--- src/rtl/pipeline_ifid_skid_pkg.sv ---
// Shared types and defaults for the IF/ID skid stage.
//   skid_state_t : occupancy state of the one-entry skid buffer
//   ifid_entry_t : fetch entry (pc, inst, debug tag) at the default widths
//   NOP_INST_DEFAULT : addi x0,x0,0, presented when no valid entry is held
package pipeline_ifid_skid_pkg;

  localparam int PC_WIDTH   = 32;
  localparam int INST_WIDTH = 32;
  localparam int DBG_WIDTH  = 3;

  localparam logic [31:0] NOP_INST_DEFAULT = 32'h0000_0013;

  typedef enum logic [1:0] {
    EMPTY = 2'd0,
    FULL  = 2'd1,
    SKID  = 2'd2
  } skid_state_t;

  typedef struct packed {
    logic [PC_WIDTH-1:0]   pc;
    logic [INST_WIDTH-1:0] inst;
    logic [DBG_WIDTH-1:0]  dbg;
  } ifid_entry_t;

endpackage

--- src/rtl/pipeline_ifid_skid_buffer.sv ---
// Generic valid/ready register slice with a one-entry skid buffer and flush.
// up_ready comes straight from a flop, so there is no combinational path from
// dn_ready back to the upstream side.
//   clk, rst      : clock, async active-high reset
//   flush         : drop everything held and anything offered this cycle
//   up_valid/up_ready/up_data : upstream handshake and payload
//   dn_valid/dn_ready/dn_data : downstream handshake and payload (main entry)
//   occupancy     : entries held, 0..2
//
// state | meaning
// EMPTY | nothing held, main keeps its last payload
// FULL  | main holds the entry presented downstream
// SKID  | main and skid both full, upstream blocked
module pipeline_ifid_skid_buffer
  import pipeline_ifid_skid_pkg::*;
#(
  parameter int           W         = 8,
  parameter logic [W-1:0] RESET_VAL = '0
) (
  input  logic         clk,
  input  logic         rst,
  input  logic         flush,
  input  logic         up_valid,
  output logic         up_ready,
  input  logic [W-1:0] up_data,
  output logic         dn_valid,
  input  logic         dn_ready,
  output logic [W-1:0] dn_data,
  output logic [1:0]   occupancy
);

  skid_state_t  state_q, state_d;
  logic [W-1:0] main_q, main_d;
  logic [W-1:0] skid_q, skid_d;
  logic         ready_q;
  logic         in_fire;
  logic         out_fire;

  assign in_fire  = up_valid & ready_q;
  assign out_fire = (state_q != EMPTY) & dn_ready;

  always_comb begin
    state_d = state_q;
    main_d  = main_q;
    skid_d  = skid_q;
    if (flush) begin
      state_d = EMPTY;
    end else begin
      unique case (state_q)
        EMPTY: begin
          if (in_fire) begin
            state_d = FULL;
            main_d  = up_data;
          end
        end
        FULL: begin
          if (in_fire && out_fire) begin
            main_d = up_data;
          end else if (out_fire) begin
            state_d = EMPTY;
          end else if (in_fire) begin
            state_d = SKID;
            skid_d  = up_data;
          end
        end
        SKID: begin
          if (out_fire) begin
            state_d = FULL;
            main_d  = skid_q;
          end
        end
        default: state_d = EMPTY;
      endcase
    end
  end

  always_ff @(posedge clk or posedge rst) begin
    if (rst) begin
      state_q <= EMPTY;
      main_q  <= RESET_VAL;
      skid_q  <= '0;
      ready_q <= 1'b1;
    end else begin
      state_q <= state_d;
      main_q  <= main_d;
      skid_q  <= skid_d;
      ready_q <= (state_d != SKID);
    end
  end

  assign up_ready  = ready_q;
  assign dn_valid  = (state_q != EMPTY);
  assign dn_data   = main_q;
  assign occupancy = state_q;

endmodule

--- src/rtl/pipeline_ifid_skid.sv ---
// IF/ID stage register between fetch and decode, built on a skid buffer so
// o_Ready is registered. Decode stall acts exactly like i_Ready=0; flush
// empties the stage and wins over stall. o_Inst shows NOP_INST whenever no
// valid entry is held; o_PC keeps the last held PC.
// Optional feature macro: PIPELINE_DBG_EN adds i_DbgTag/o_DbgTag, a tag that
// travels with each entry (0 after reset and whenever no entry is valid).
//   i_Clock, i_Reset          : clock, async active-high reset
//   i_Stall, i_Flush          : decode hazard stall, redirect flush
//   i_Valid/o_Ready/i_PC/i_Inst : upstream side
//   o_Valid/i_Ready/o_PC/o_Inst : downstream side
//   o_Occupancy               : entries held, 0..2
module pipeline_ifid_skid
  import pipeline_ifid_skid_pkg::*;
#(
  parameter int                    PC_WIDTH   = 32,
  parameter int                    INST_WIDTH = 32,
  parameter logic [PC_WIDTH-1:0]   RESET_PC   = ~PC_WIDTH'(3),
  parameter logic [INST_WIDTH-1:0] NOP_INST   = INST_WIDTH'(NOP_INST_DEFAULT),
  parameter int                    DBG_WIDTH  = 3
) (
  input  logic                  i_Clock,
  input  logic                  i_Reset,
  input  logic                  i_Stall,
  input  logic                  i_Flush,
  input  logic                  i_Valid,
  output logic                  o_Ready,
  input  logic [PC_WIDTH-1:0]   i_PC,
  input  logic [INST_WIDTH-1:0] i_Inst,
`ifdef PIPELINE_DBG_EN
  input  logic [DBG_WIDTH-1:0]  i_DbgTag,
  output logic [DBG_WIDTH-1:0]  o_DbgTag,
`endif
  output logic                  o_Valid,
  input  logic                  i_Ready,
  output logic [PC_WIDTH-1:0]   o_PC,
  output logic [INST_WIDTH-1:0] o_Inst,
  output logic [1:0]            o_Occupancy
);

  typedef struct packed {
    logic [PC_WIDTH-1:0]   pc;
    logic [INST_WIDTH-1:0] inst;
`ifdef PIPELINE_DBG_EN
    logic [DBG_WIDTH-1:0]  dbg;
`endif
  } entry_t;

`ifdef PIPELINE_DBG_EN
  localparam entry_t RESET_ENTRY = '{pc: RESET_PC, inst: NOP_INST, dbg: '0};
`else
  localparam entry_t RESET_ENTRY = '{pc: RESET_PC, inst: NOP_INST};
`endif

  entry_t up_entry;
  entry_t main_entry;
  logic   dn_ready;

  assign up_entry.pc   = i_PC;
  assign up_entry.inst = i_Inst;
`ifdef PIPELINE_DBG_EN
  assign up_entry.dbg  = i_DbgTag;
`endif

  assign dn_ready = i_Ready & ~i_Stall;

  pipeline_ifid_skid_buffer #(
    .W         ($bits(entry_t)),
    .RESET_VAL (RESET_ENTRY)
  ) u_skid (
    .clk       (i_Clock),
    .rst       (i_Reset),
    .flush     (i_Flush),
    .up_valid  (i_Valid),
    .up_ready  (o_Ready),
    .up_data   (up_entry),
    .dn_valid  (o_Valid),
    .dn_ready  (dn_ready),
    .dn_data   (main_entry),
    .occupancy (o_Occupancy)
  );

  assign o_PC   = main_entry.pc;
  assign o_Inst = o_Valid ? main_entry.inst : NOP_INST;
`ifdef PIPELINE_DBG_EN
  assign o_DbgTag = o_Valid ? main_entry.dbg : '0;
`endif

endmodule

--- config.mk ---
export PLATFORM = asap7
export DESIGN_NAME = pipeline_ifid_skid
export DESIGN_NICKNAME = d
export VERILOG_FILES = /design/src/rtl/pipeline_ifid_skid_pkg.sv /design/src/rtl/pipeline_ifid_skid_buffer.sv /design/src/rtl/pipeline_ifid_skid.sv
export SDC_FILE = /design/constraint.sdc
export NUM_CORES = 1
export LEC_CHECK = 0
export ABC_CLOCK_PERIOD_IN_PS = 1135
export BUFFER_PORTS_ARGS = -buffer_cell BUFx4_ASAP7_75t_R
export CAP_MARGIN = 20
export CORE_MARGIN = 1
export CORE_UTILIZATION = 50
export CORNER = TC
export DETAILED_ROUTE_END_ITERATION = 8
export GPL_ROUTABILITY_DRIVEN = 0
export PLACE_DENSITY = 0.84
export SYNTH_ARGS = -nofsm -noshare
export SYNTH_HDL_FRONTEND = slang
export SYNTH_SLANG_ARGS = --single-unit
--- constraint.sdc ---
# times in ps, capacitances in fF
create_clock -name i_Clock -period 1135 [get_ports i_Clock]
set_clock_uncertainty 10 [all_clocks]
set_input_delay 227 -clock i_Clock [delete_from_list [all_inputs] [get_ports i_Clock]]
set_output_delay 227 -clock i_Clock [all_outputs]
set_load 2 [all_outputs]
==> results of run 1 <==
## cell usage in the layout (no fill, tap or decap)
cell type / n
BUFx2: 1
DFFASRHQNx1: 131
AO221x2: 1
OA211x2: 1
INVx2: 2
BUFx6f: 1
AO21x1: 64
BUFx4: 138
INVx1: 38
BUFx3: 5
INVx3: 1
OA21x2: 130
BUFx8: 2
NOR2x1: 93
INVx4: 2
BUFx24: 1
TIEHIx1: 131
OAI21x1: 1
OR3x1: 2
BUFx10: 21
AND2x2: 3
NAND2x1: 133
OR4x1: 2
## routing by layer
| metal | global-route usage, % | vias to the layer above |
|---|---|---|
| M7 | 0 | - |
| M6 | 0 | 0 |
| M5 | 4.379 | 2 |
| M4 | 2.903 | 120 |
| M3 | 15.55 | 366 |
| M2 | 19.14 | 3458 |
| M1 | - | 2434 |
## registers in the layout (all words and copies together) (netlist names)
signal and count:
u_skid.dn_data 64, u_skid.occupancy 2, u_skid.skid_q 64, u_skid.up_ready 1
## power groups by stage
stage                     clock network, mW  logic (mW)  registers, mW
after global routing                  0.144       0.148          0.221
after global placement                    0       0.140          0.220
after floorplan                           0       0.115          0.218
after CTS                             0.140       0.142          0.218
after detailed placement                  0       0.142          0.220
final                                 0.138       0.142          0.218
## worst reg2reg max path, delay by kind of cell (launching register included)
kind            cells  stage delay (ps)
compound gates      2               74
flops               1               79
simple gates        2              168
buf+inv             2              125
## Yosys cell counts, drive strengths merged
master       n
OR4          2
OR3          2
NOR2        93
DFFASRHQN  131
AO221        1
TIEHI        1
NAND2      133
OA21       130
OAI21        1
AO21        64
BUF         77
INV         41
OA211        1
AND2         3
## worst max path at each step
stage                              endpoint  slack (ps)  depth (start not counted)
after floorplan           u_skid.dn_data[0]         342                          1
after global placement    u_skid.skid_q[47]         574                          7
after detailed placement  u_skid.skid_q[51]         570                          7
after CTS                         o_Inst[1]         537                          4
after global routing              o_Inst[1]         521                          4
final                             o_Inst[1]         537                          4
## kinds of logic (layout without fill, tap and decap cells)
| group | Yosys count | after routing | synth area share (%) |
|---|---|---|---|
| flip-flops | 131 | 131 | 50.81 |
| other | 1 | 131 | 0.04476 |
| AND/OR/NAND/NOR | 233 | 233 | 20.89 |
| buffers and inverters | 118 | 212 | 8.563 |
| AO/OA/AOI/OAI | 197 | 197 | 19.69 |
## per-stage QoR
stage | cell area (um^2) | power, mW
final | 119.9 | 0.4979
after global routing | 119.9 | 0.5131
after CTS | 119.4 | 0.4998
after detailed placement | 114.5 | 0.3619
after global placement | 114.5 | 0.3598
after floorplan | 103.4 | 0.3325
## final cells by class
cell class / instances / area (um^2) / area share [%]
tap: 102 / 2.974 / 2.481
timing repair buffer: 144 / 15.00 / 12.52
multi-input combinational: 430 / 39.67 / 33.09
inverter: 41 / 1.866 / 1.557
tie: 131 / 5.730 / 4.780
clock inverter: 2 / 0.1604 / 0.1338
clock buffer: 25 / 4.811 / 4.014
sequential: 131 / 49.66 / 41.43
==> reports/results.txt, run 1 <==
Worst Max-Slew Pin Slew - 239.1 ps
Post-CTS Hold Fix Bufs - 0
Final hold slack - 60.13 ps
Clock power frac - 27.7%
Core area - 191.8 um^2
PortBufs - 137
Avg Inst Size Synth - 0.1437 um^2
Slowest cell on the critical path - AND2x2
Leak Pwr - 87.88 nW
Routed WL - 1.739 mm
Wl on M2 - 647 um
CTS tree - done
Final slew viol count - 0
Worst Setup SP - u_skid.occupancy[0]
HPWL Detailed - 1.165 mm
Maximum vdd ir drop - 1.104 mV
Hold-critical path endpoint - u_skid.dn_data[46]
Total clock sinks - 131
P per Cell Area - 4154 mW/mm^2
P_sw - 0.1406 mW
Nets - 966
Share of cells above drive strength 1 - 34.18%
DRT iter0 DRCs - 103
Fillers - 1,003
CTS root buffer - BUFx4
Outcome - finished, final reports clean
Worst path top cell family by delay - simple AND/OR/NAND/NOR gates
N_diodes - 0
Detail Route Antenna Nets - 0
Crit start category - flop
Top cell type's share of synthesized area - 50.81%
RSZ-0062 raised after global routing - false
Dominant cell type by area after synthesis - DFFASRHQNx1
Vias in the first global route - 5,872
Fin cells - 1,006
Die Wd - 15.98 um
Area delta synth->final - 22.66%
Rel. slew slack - 25.29%
Hold Crit Depth - 2
Largest net degree at the start of global routing - 131
Max_cap viols - 0
Crit path buffers/inverters - 2
Num ports - 138
Cts repair resizes - 0
M3 wire length - 826 um
Synthesized area - 97.73 um^2
Number of cells after detailed placement - 978
Critical Path Fanout Max - 30
Register area share after synthesis - 50.81%
Seq cells post-synth - 131
Period utilisation layout - 52.65%
# setup viols final - 0
Worst setup EP type - primary output
Final worst setup slack - 537.4 ps
Crit path DAT - 361 ps
M4 WL - 146 um
Reg2reg setup slack - 659 ps
Logic gate share of total power - 28.5%
Clk pin slew, worst setup/hold paths - 14 ps
Internal power - 0.3573 mW
Total grt overflow - 0
Drt pass-1 iters - 4
Max Fclk - 1673 MHz
Hold path start - u_skid.dn_data[46]
Post-DR wirelength/cell - 1.729 um
Worst-skew pair later-pin latency - 83 ps
Initial Utilization - 50.94%
Max stage delay on crit path - 100 ps
Number of remaining DRC errors - 0
Area contributors post-synth - DFFASRHQNx1, OA21x2, NAND2x1
Total track usage - 8.451%
R2R cell count - 6
Worst path cell trace - AND2x2, INVx2, NAND2x1, BUFx4
Crit Reg-Reg Endpoint - u_skid.dn_data[43]
Switching share of total power - 28.23%
Yosys Warn Count - 1
Vias per cell - 6.342
Worst hold path class - flop to flop
First-pass GRT wire length - 2.848 mm
R2r startpoint - u_skid.occupancy[0]
TritonCTS Buffers - 17
Setup TNS - 0 ps
Crit path time final - 597.6 ps
Yosys cell types - 18
Final core occ - 62.49%
Die height - 15.98 um
H-tree Lvls - 4
Final hold violations - 0
Dpl ws - 569.9 ps
Total number of vias - 6,380
Syn Inst Count - 680
Setup Buffers After CTS - 0
Seq pwr share - 43.8%
Max Buffers Root-to-Sink - 2
CP Class - flop to primary output
Die area - 255.4 um^2
CP required - 898 ps
Row count - 51
(Power assumes the default switching activity.)
==> run 2: changes to the inputs <==
--- a/config.mk
+++ b/config.mk
@@ -5,7 +5,7 @@
 export SDC_FILE = /design/constraint.sdc
 export NUM_CORES = 1
 export LEC_CHECK = 0
-export ABC_CLOCK_PERIOD_IN_PS = 1135
+export ABC_CLOCK_PERIOD_IN_PS = 560
 export BUFFER_PORTS_ARGS = -buffer_cell BUFx4_ASAP7_75t_R
 export CAP_MARGIN = 20
 export CORE_MARGIN = 1
==> constraint.sdc (replaced) <==
# times in ps, capacitances in fF
create_clock -name i_Clock -period 560 [get_ports i_Clock]
set_clock_uncertainty 10 [all_clocks]
set_input_delay 112 -clock i_Clock [delete_from_list [all_inputs] [get_ports i_Clock]]
set_output_delay 112 -clock i_Clock [all_outputs]
set_load 2 [all_outputs]
==> run 2 against run 1 <==
Die area is the same; largest cell class unchanged; total power grew 110%; largest power group unchanged; utilization grew 0.24 points; via count shrank 0.31%; clock power grew 110%; first-iteration DRC count grew 64%.
==> reports/results.txt, run 2 (same netlist as run 1, synthesis figures left out) <==
Crit path buffers/inverters - 2 (unchanged)
Fillers - 1,001 (-0.20%)
First-pass GRT wire length - 2.852 mm (+0.14%)
Post-DR wirelength/cell - 1.713 um (-0.88%)
Num ports - 138 (unchanged)
TritonCTS Buffers - 17 (unchanged)
Hold Crit Depth - 2 (unchanged)
Core area - 191.8 um^2 (unchanged)
Cts repair resizes - 0 (unchanged)
Worst hold path class - input pin to flop
Worst setup EP type - primary output
Share of cells above drive strength 1 - 34.62% (+0.43 points)
Clk pin slew, worst setup/hold paths - 15 ps (about the same)
Worst path cell trace - AND2x2, BUFx3, NOR2x1, BUFx4
Multi-input logic area - 39.67 um^2 (unchanged)
Max Fclk - 2226 MHz
H-tree Lvls - 4 (unchanged)
Total track usage - 8.460% (+0.0090 points)
Rel. slew slack - 9.144% (-16 points)
Period utilisation layout - 80.21%
Reg2reg setup slack - 150 ps (-509 ps)
Largest net degree at the start of global routing - 131 (unchanged)
HPWL Detailed - 1.158 mm (-0.64%)
Die area - 255.4 um^2 (unchanged)
Setup TNS - 0 ps (unchanged)
Most common cell after layout, fill and taps aside - BUFx4
Crit Reg-Reg Endpoint - u_skid.dn_data[39]
N_diodes - 0 (unchanged)
R2R cell count - 6 (unchanged)
R2r startpoint - u_skid.occupancy[0]
Row count - 51 (unchanged)
Maximum vdd ir drop - 2.639 mV (+140%)
Crit start category - flop
Final hold violations - 0 (unchanged)
# setup viols final - 0 (unchanged)
Initial Utilization - 50.94% (unchanged)
PortBufs - 137 (unchanged)
Max_cap viols - 0 (unchanged)
Die height - 15.98 um (unchanged)
Total grt overflow - 0 (unchanged)
Most frequent cells in the layout - BUFx4, NAND2x1, DFFASRHQNx1, TIEHIx1, OA21x2
Crit path DAT - 327 ps (-33 ps)
P per Cell Area - 8515 mW/mm^2 (+100%)
Final core occ - 62.72% (+0.24 points)
FF+latch area - 49.66 um^2 (unchanged)
Max stage delay on crit path - 79 ps (-21 ps)
Critical Path Fanout Max - 29 (-3.3%)
Vias per cell - 6.285 (-0.90%)
Vias in the first global route - 5,873 (+0.017%)
CTS root buffer - BUFx4
Slowest cell on the critical path - DFFASRHQNx1
Final slew viol count - 0 (unchanged)
Total number of vias - 6,360 (-0.31%)
Max Buffers Root-to-Sink - 2 (unchanged)
Detail Route Antenna Nets - 0 (unchanged)
Leak Pwr - 87.93 nW (about the same)
CP required - 438 ps (-460 ps)
Hold-critical path endpoint - u_skid.skid_q[3]
Nets - 967 (+0.10%)
Area delta synth->final - 23.12%
Worst Max-Slew Pin Slew - 290.7 ps (+51.68 ps)
Setup Buffers After CTS - 0 (unchanged)
Outcome - finished, final reports clean
CTS tree - done
Drt pass-1 iters - 4 (unchanged)
Total clock sinks - 131 (unchanged)
Number of remaining DRC errors - 0 (unchanged)
Worst path top cell family by delay - buffers and inverters
DRT iter0 DRCs - 169 (+64%)
Die Wd - 15.98 um (unchanged)
Crit path time final - 449.2 ps
Routed WL - 1.734 mm (-0.29%)
RSZ-0062 raised after global routing - false
Post-CTS Hold Fix Bufs - 0 (unchanged)
Hold path start - i_Inst[3]
CP Class - flop to primary output
Worst-skew pair later-pin latency - 83 ps (about the same)
[run 2: layout make-up]
cell class / count / area share (%)
repair buffers: 145 / 12.44
multi-input cells: 430 / 32.97
clock buffers: 27 / 4.205
well taps: 102 / 2.472
clock inverters: 5 / 0.3272
inverters: 41 / 1.551
tie cells: 131 / 4.762
flip-flops and latches: 131 / 41.27
[run 2: worst max path at each step]
stage / start / endpoint / slack [ps] / cells after the start
5_1_grt: u_skid.occupancy[0] / o_Inst[31] / 101 / 4
3_3_place_gp: i_Valid / u_skid.dn_data[55] / 150 / 7
3_5_place_dp: i_Valid / u_skid.dn_data[42] / 147 / 7
4_1_cts: u_skid.occupancy[0] / o_Inst[19] / 113 / 4
6_report: u_skid.occupancy[0] / o_Inst[31] / 111 / 4
2_1_floorplan: i_Reset / u_skid.dn_data[0] / 159 / 1
[run 2: routing by layer]
| layer | up-vias | wire (um) | GRT usage [%] |
|---|---|---|---|
| M3 | 373 | 833 | 16.03 |
| M5 | 0 | 94 | 3.390 |
| M6 | 0 | 0 | 0 |
| M1 | 2441 | - | - |
| M4 | 99 | 155 | 3.191 |
| M2 | 3447 | 650 | 19.26 |
| M7 | - | 0 | 0 |
[run 2: through the flow]
step	hold WS [ps]	std cells	cell area (um^2)	setup WS [ps]	total power, mW
final	49.17	1012	120.3	110.8	1.025
after global routing	43.39	1012	120.3	101.0	1.056
after CTS	47.74	1012	120.3	112.5	1.029
after detailed placement	60.13	980	114.9	146.9	0.7337
after global placement	60.31	980	114.9	150.0	0.7299
after floorplan	58.96	810	103.4	159.2	0.6726
[run 2: power by group]
part | switching (mW) | internal [mW] | total [mW]
logic | 0.116 | 0.173 | 0.289
clock network | 0.109 | 0.186 | 0.295
registers | 0.0660 | 0.375 | 0.441
total | 0.291 | 0.734 | 1.02
==> run 3: changes to the inputs <==
--- a/config.mk
+++ b/config.mk
@@ -5,7 +5,7 @@
 export SDC_FILE = /design/constraint.sdc
 export NUM_CORES = 1
 export LEC_CHECK = 0
-export ABC_CLOCK_PERIOD_IN_PS = 560
+export ABC_CLOCK_PERIOD_IN_PS = 432
 export BUFFER_PORTS_ARGS = -buffer_cell BUFx4_ASAP7_75t_R
 export CAP_MARGIN = 20
 export CORE_MARGIN = 1
==> constraint.sdc (replaced) <==
# times in ps, capacitances in fF
create_clock -name i_Clock -period 432 [get_ports i_Clock]
set_clock_uncertainty 10 [all_clocks]
set_input_delay 86.4 -clock i_Clock [delete_from_list [all_inputs] [get_ports i_Clock]]
set_output_delay 86.4 -clock i_Clock [all_outputs]
set_load 2 [all_outputs]
==> run 3 against run 2 <==
First-iteration DRC count decreased by 0.59%; sequential cell count unchanged; register-to-register slack got worse by 54 ps; sequential share of layout area about the same; clock power increased by 27%; largest cell class unchanged; wire length decreased by 1.2%; largest power group unchanged; non-clock buffer count unchanged; sequential power increased by 30%; critical endpoint is now o_Inst[9]; global-route usage decreased by 0.11 points.
==> reports/results.txt, run 3 (same netlist as run 1, synthesis figures left out) <==
CP required - 336 ps (-102 ps)
Routed WL - 1.713 mm (-1.2%)
R2r startpoint - u_skid.occupancy[0]
Pwr Total - 1.319 mW (+29%)
Worst-skew pair later-pin latency - 82 ps (about the same)
Most common cell after layout, fill and taps aside - BUFx4
Max_cap viols - 0 (unchanged)
Switching share of total power - 29.28% (+0.91 points)
Cts repair resizes - 0 (unchanged)
Seq pwr share - 43.4% (+0.4 points)
Setup TNS - 0 ps (unchanged)
P per Cell Area - 10,970 mW/mm^2 (+29%)
Outcome - finished, final reports clean
Setup Buffers After CTS - 0 (unchanged)
Max Fclk - 2423 MHz
Maximum vdd ir drop - 3.931 mV (+49%)
Period utilisation layout - 95.54%
Post-CTS Hold Fix Bufs - 0 (unchanged)
Num ports - 138 (unchanged)
Final hold violations - 0 (unchanged)
Nets - 967 (unchanged)
Drt pass-1 iters - 4 (unchanged)
CP Class - flop to primary output
TritonCTS Buffers - 17 (unchanged)
Worst hold path class - input pin to asynchronous set/reset pin
Critical Path Fanout Max - 29 (unchanged)
Worst Max-Slew Pin Slew - 233.4 ps (-57.36 ps)
CTS tree - done
Number of cells after detailed placement - 980 (unchanged)
N_diodes - 0 (unchanged)
Die Wd - 15.98 um (unchanged)
Total track usage - 8.347% (-0.11 points)
Rel. slew slack - 27.07% (+18 points)
Most frequent cells in the layout - BUFx4, NAND2x1, DFFASRHQNx1, TIEHIx1, OA21x2
Fin cells - 1,012 (unchanged)
Number of remaining DRC errors - 0 (unchanged)
Clock power frac - 28.4% (-0.4 points)
Post-DR wirelength/cell - 1.693 um (-1.2%)
Internal power - 0.9326 mW (+27%)
PortBufs - 137 (unchanged)
Largest net degree at the start of global routing - 131 (unchanged)
Multi-input logic area - 39.67 um^2 (unchanged)
R2R cell count - 6 (unchanged)
Worst setup EP type - primary output
Vias per cell - 6.267 (-0.28%)
Area delta synth->final - 23.05% (about the same)
M3 wire length - 825 um (-0.96%)
Clk pin slew, worst setup/hold paths - 15 ps (about the same)
Die height - 15.98 um (unchanged)
Fillers - 981 (-2.0%)
Vias in the first global route - 5,796 (-1.3%)
H-tree Lvls - 4 (unchanged)
FF+latch area - 49.66 um^2 (unchanged)
Core area - 191.8 um^2 (unchanged)
Detail Route Antenna Nets - 0 (unchanged)
Crit start category - flop
Total number of vias - 6,342 (-0.28%)
Design Area, Final - 120.3 um^2 (about the same)
RSZ-0062 raised after global routing - false
Max Buffers Root-to-Sink - 2 (unchanged)
Die area - 255.4 um^2 (unchanged)
Total clock sinks - 131 (unchanged)
Final slew viol count - 0 (unchanged)
Initial Utilization - 50.94% (unchanged)
Reg2reg setup slack - 96 ps (-54 ps)
Row count - 51 (unchanged)
HPWL Detailed - 1.164 mm (+0.50%)
P_sw - 0.3862 mW (+33%)
Total grt overflow - 0 (unchanged)
# setup viols final - 0 (unchanged)
Logic gate share of total power - 28.3% (about the same)
Share of cells above drive strength 1 - 34.62% (unchanged)
M4 WL - 148 um (-4.5%)
CTS root buffer - BUFx4
First-pass GRT wire length - 2.844 mm (-0.28%)
Crit path DAT - 316 ps (-11 ps)
Leak Pwr - 87.77 nW (-0.18%)
Crit path time final - 412.7 ps
Wl on M2 - 639 um (-1.7%)
DRT iter0 DRCs - 168 (-0.59%)
Crit Reg-Reg Endpoint - u_skid.dn_data[38]
Placed Area - 114.9 um^2 (about the same)
## run 3: cell types whose count changed in the layout (fill, tap and decap cells not counted), sizes merged
cell  previous run  this run
INV             46        50
BUF            172       168
## run 3: worst max-delay path, stage by stage (launching register included)
cell and delay (ps):
DFFASRHQNx1 80, AND2x2 34, BUFx4 57, NOR2x1 25, BUFx4 33
## run 3: how the worst max path moves through the flow
| stage | from | end | slack (ps) | depth (start not counted) |
|---|---|---|---|---|
| finish | u_skid.occupancy[0] | o_Inst[9] | 19 | 4 |
| global route | u_skid.occupancy[0] | o_Inst[17] | 4 | 4 |
| CTS | u_skid.occupancy[0] | o_Inst[9] | 10 | 4 |
| detailed placement | i_Valid | u_skid.skid_q[35] | 79 | 7 |
| global placement | i_Valid | u_skid.skid_q[33] | 83 | 7 |
| floorplan | i_Reset | u_skid.dn_data[0] | 57 | 1 |
## run 3: metal layers
metal / vias to the layer above / global-route usage, % / share of wire, %
M7: - / 0 / 0
M6: 0 / 0 / 0
M5: 0 / 3.469 / 5.8
M4: 101 / 2.677 / 8.6
M3: 362 / 15.60 / 48
M2: 3438 / 19.59 / 37
M1: 2441 / - / -
## run 3: final cells by class
cell class                      instances  area share (%)
Tie cell                              131           4.765
Timing Repair Buffer                  145           12.51
Multi-Input combinational cell        430           32.99
Tap cell                              102           2.473
Clock inverter                          9          0.6668
Sequential cell                       131           41.29
Clock buffer                           23           3.746
Inverter                               41           1.552
## run 3: power by group through the flow
stage	Sequential, mW	Combinational [mW]	Clock (mW)
after floorplan	0.570	0.302	0
after global placement	0.578	0.368	0
after detailed placement	0.578	0.373	0
after CTS	0.572	0.374	0.378
after global routing	0.578	0.390	0.391
final	0.572	0.373	0.374
## run 3: metrics by stage
step	setup WS (ps)	utilization (%)	hold WS [ps]
floorplan	56.80	-	58.96
global placement	83.32	59.91	60.41
detailed placement	78.93	59.91	60.39
CTS	9.883	62.68	14.76
global route	3.603	62.68	10.53
finish	19.28	62.68	13.69
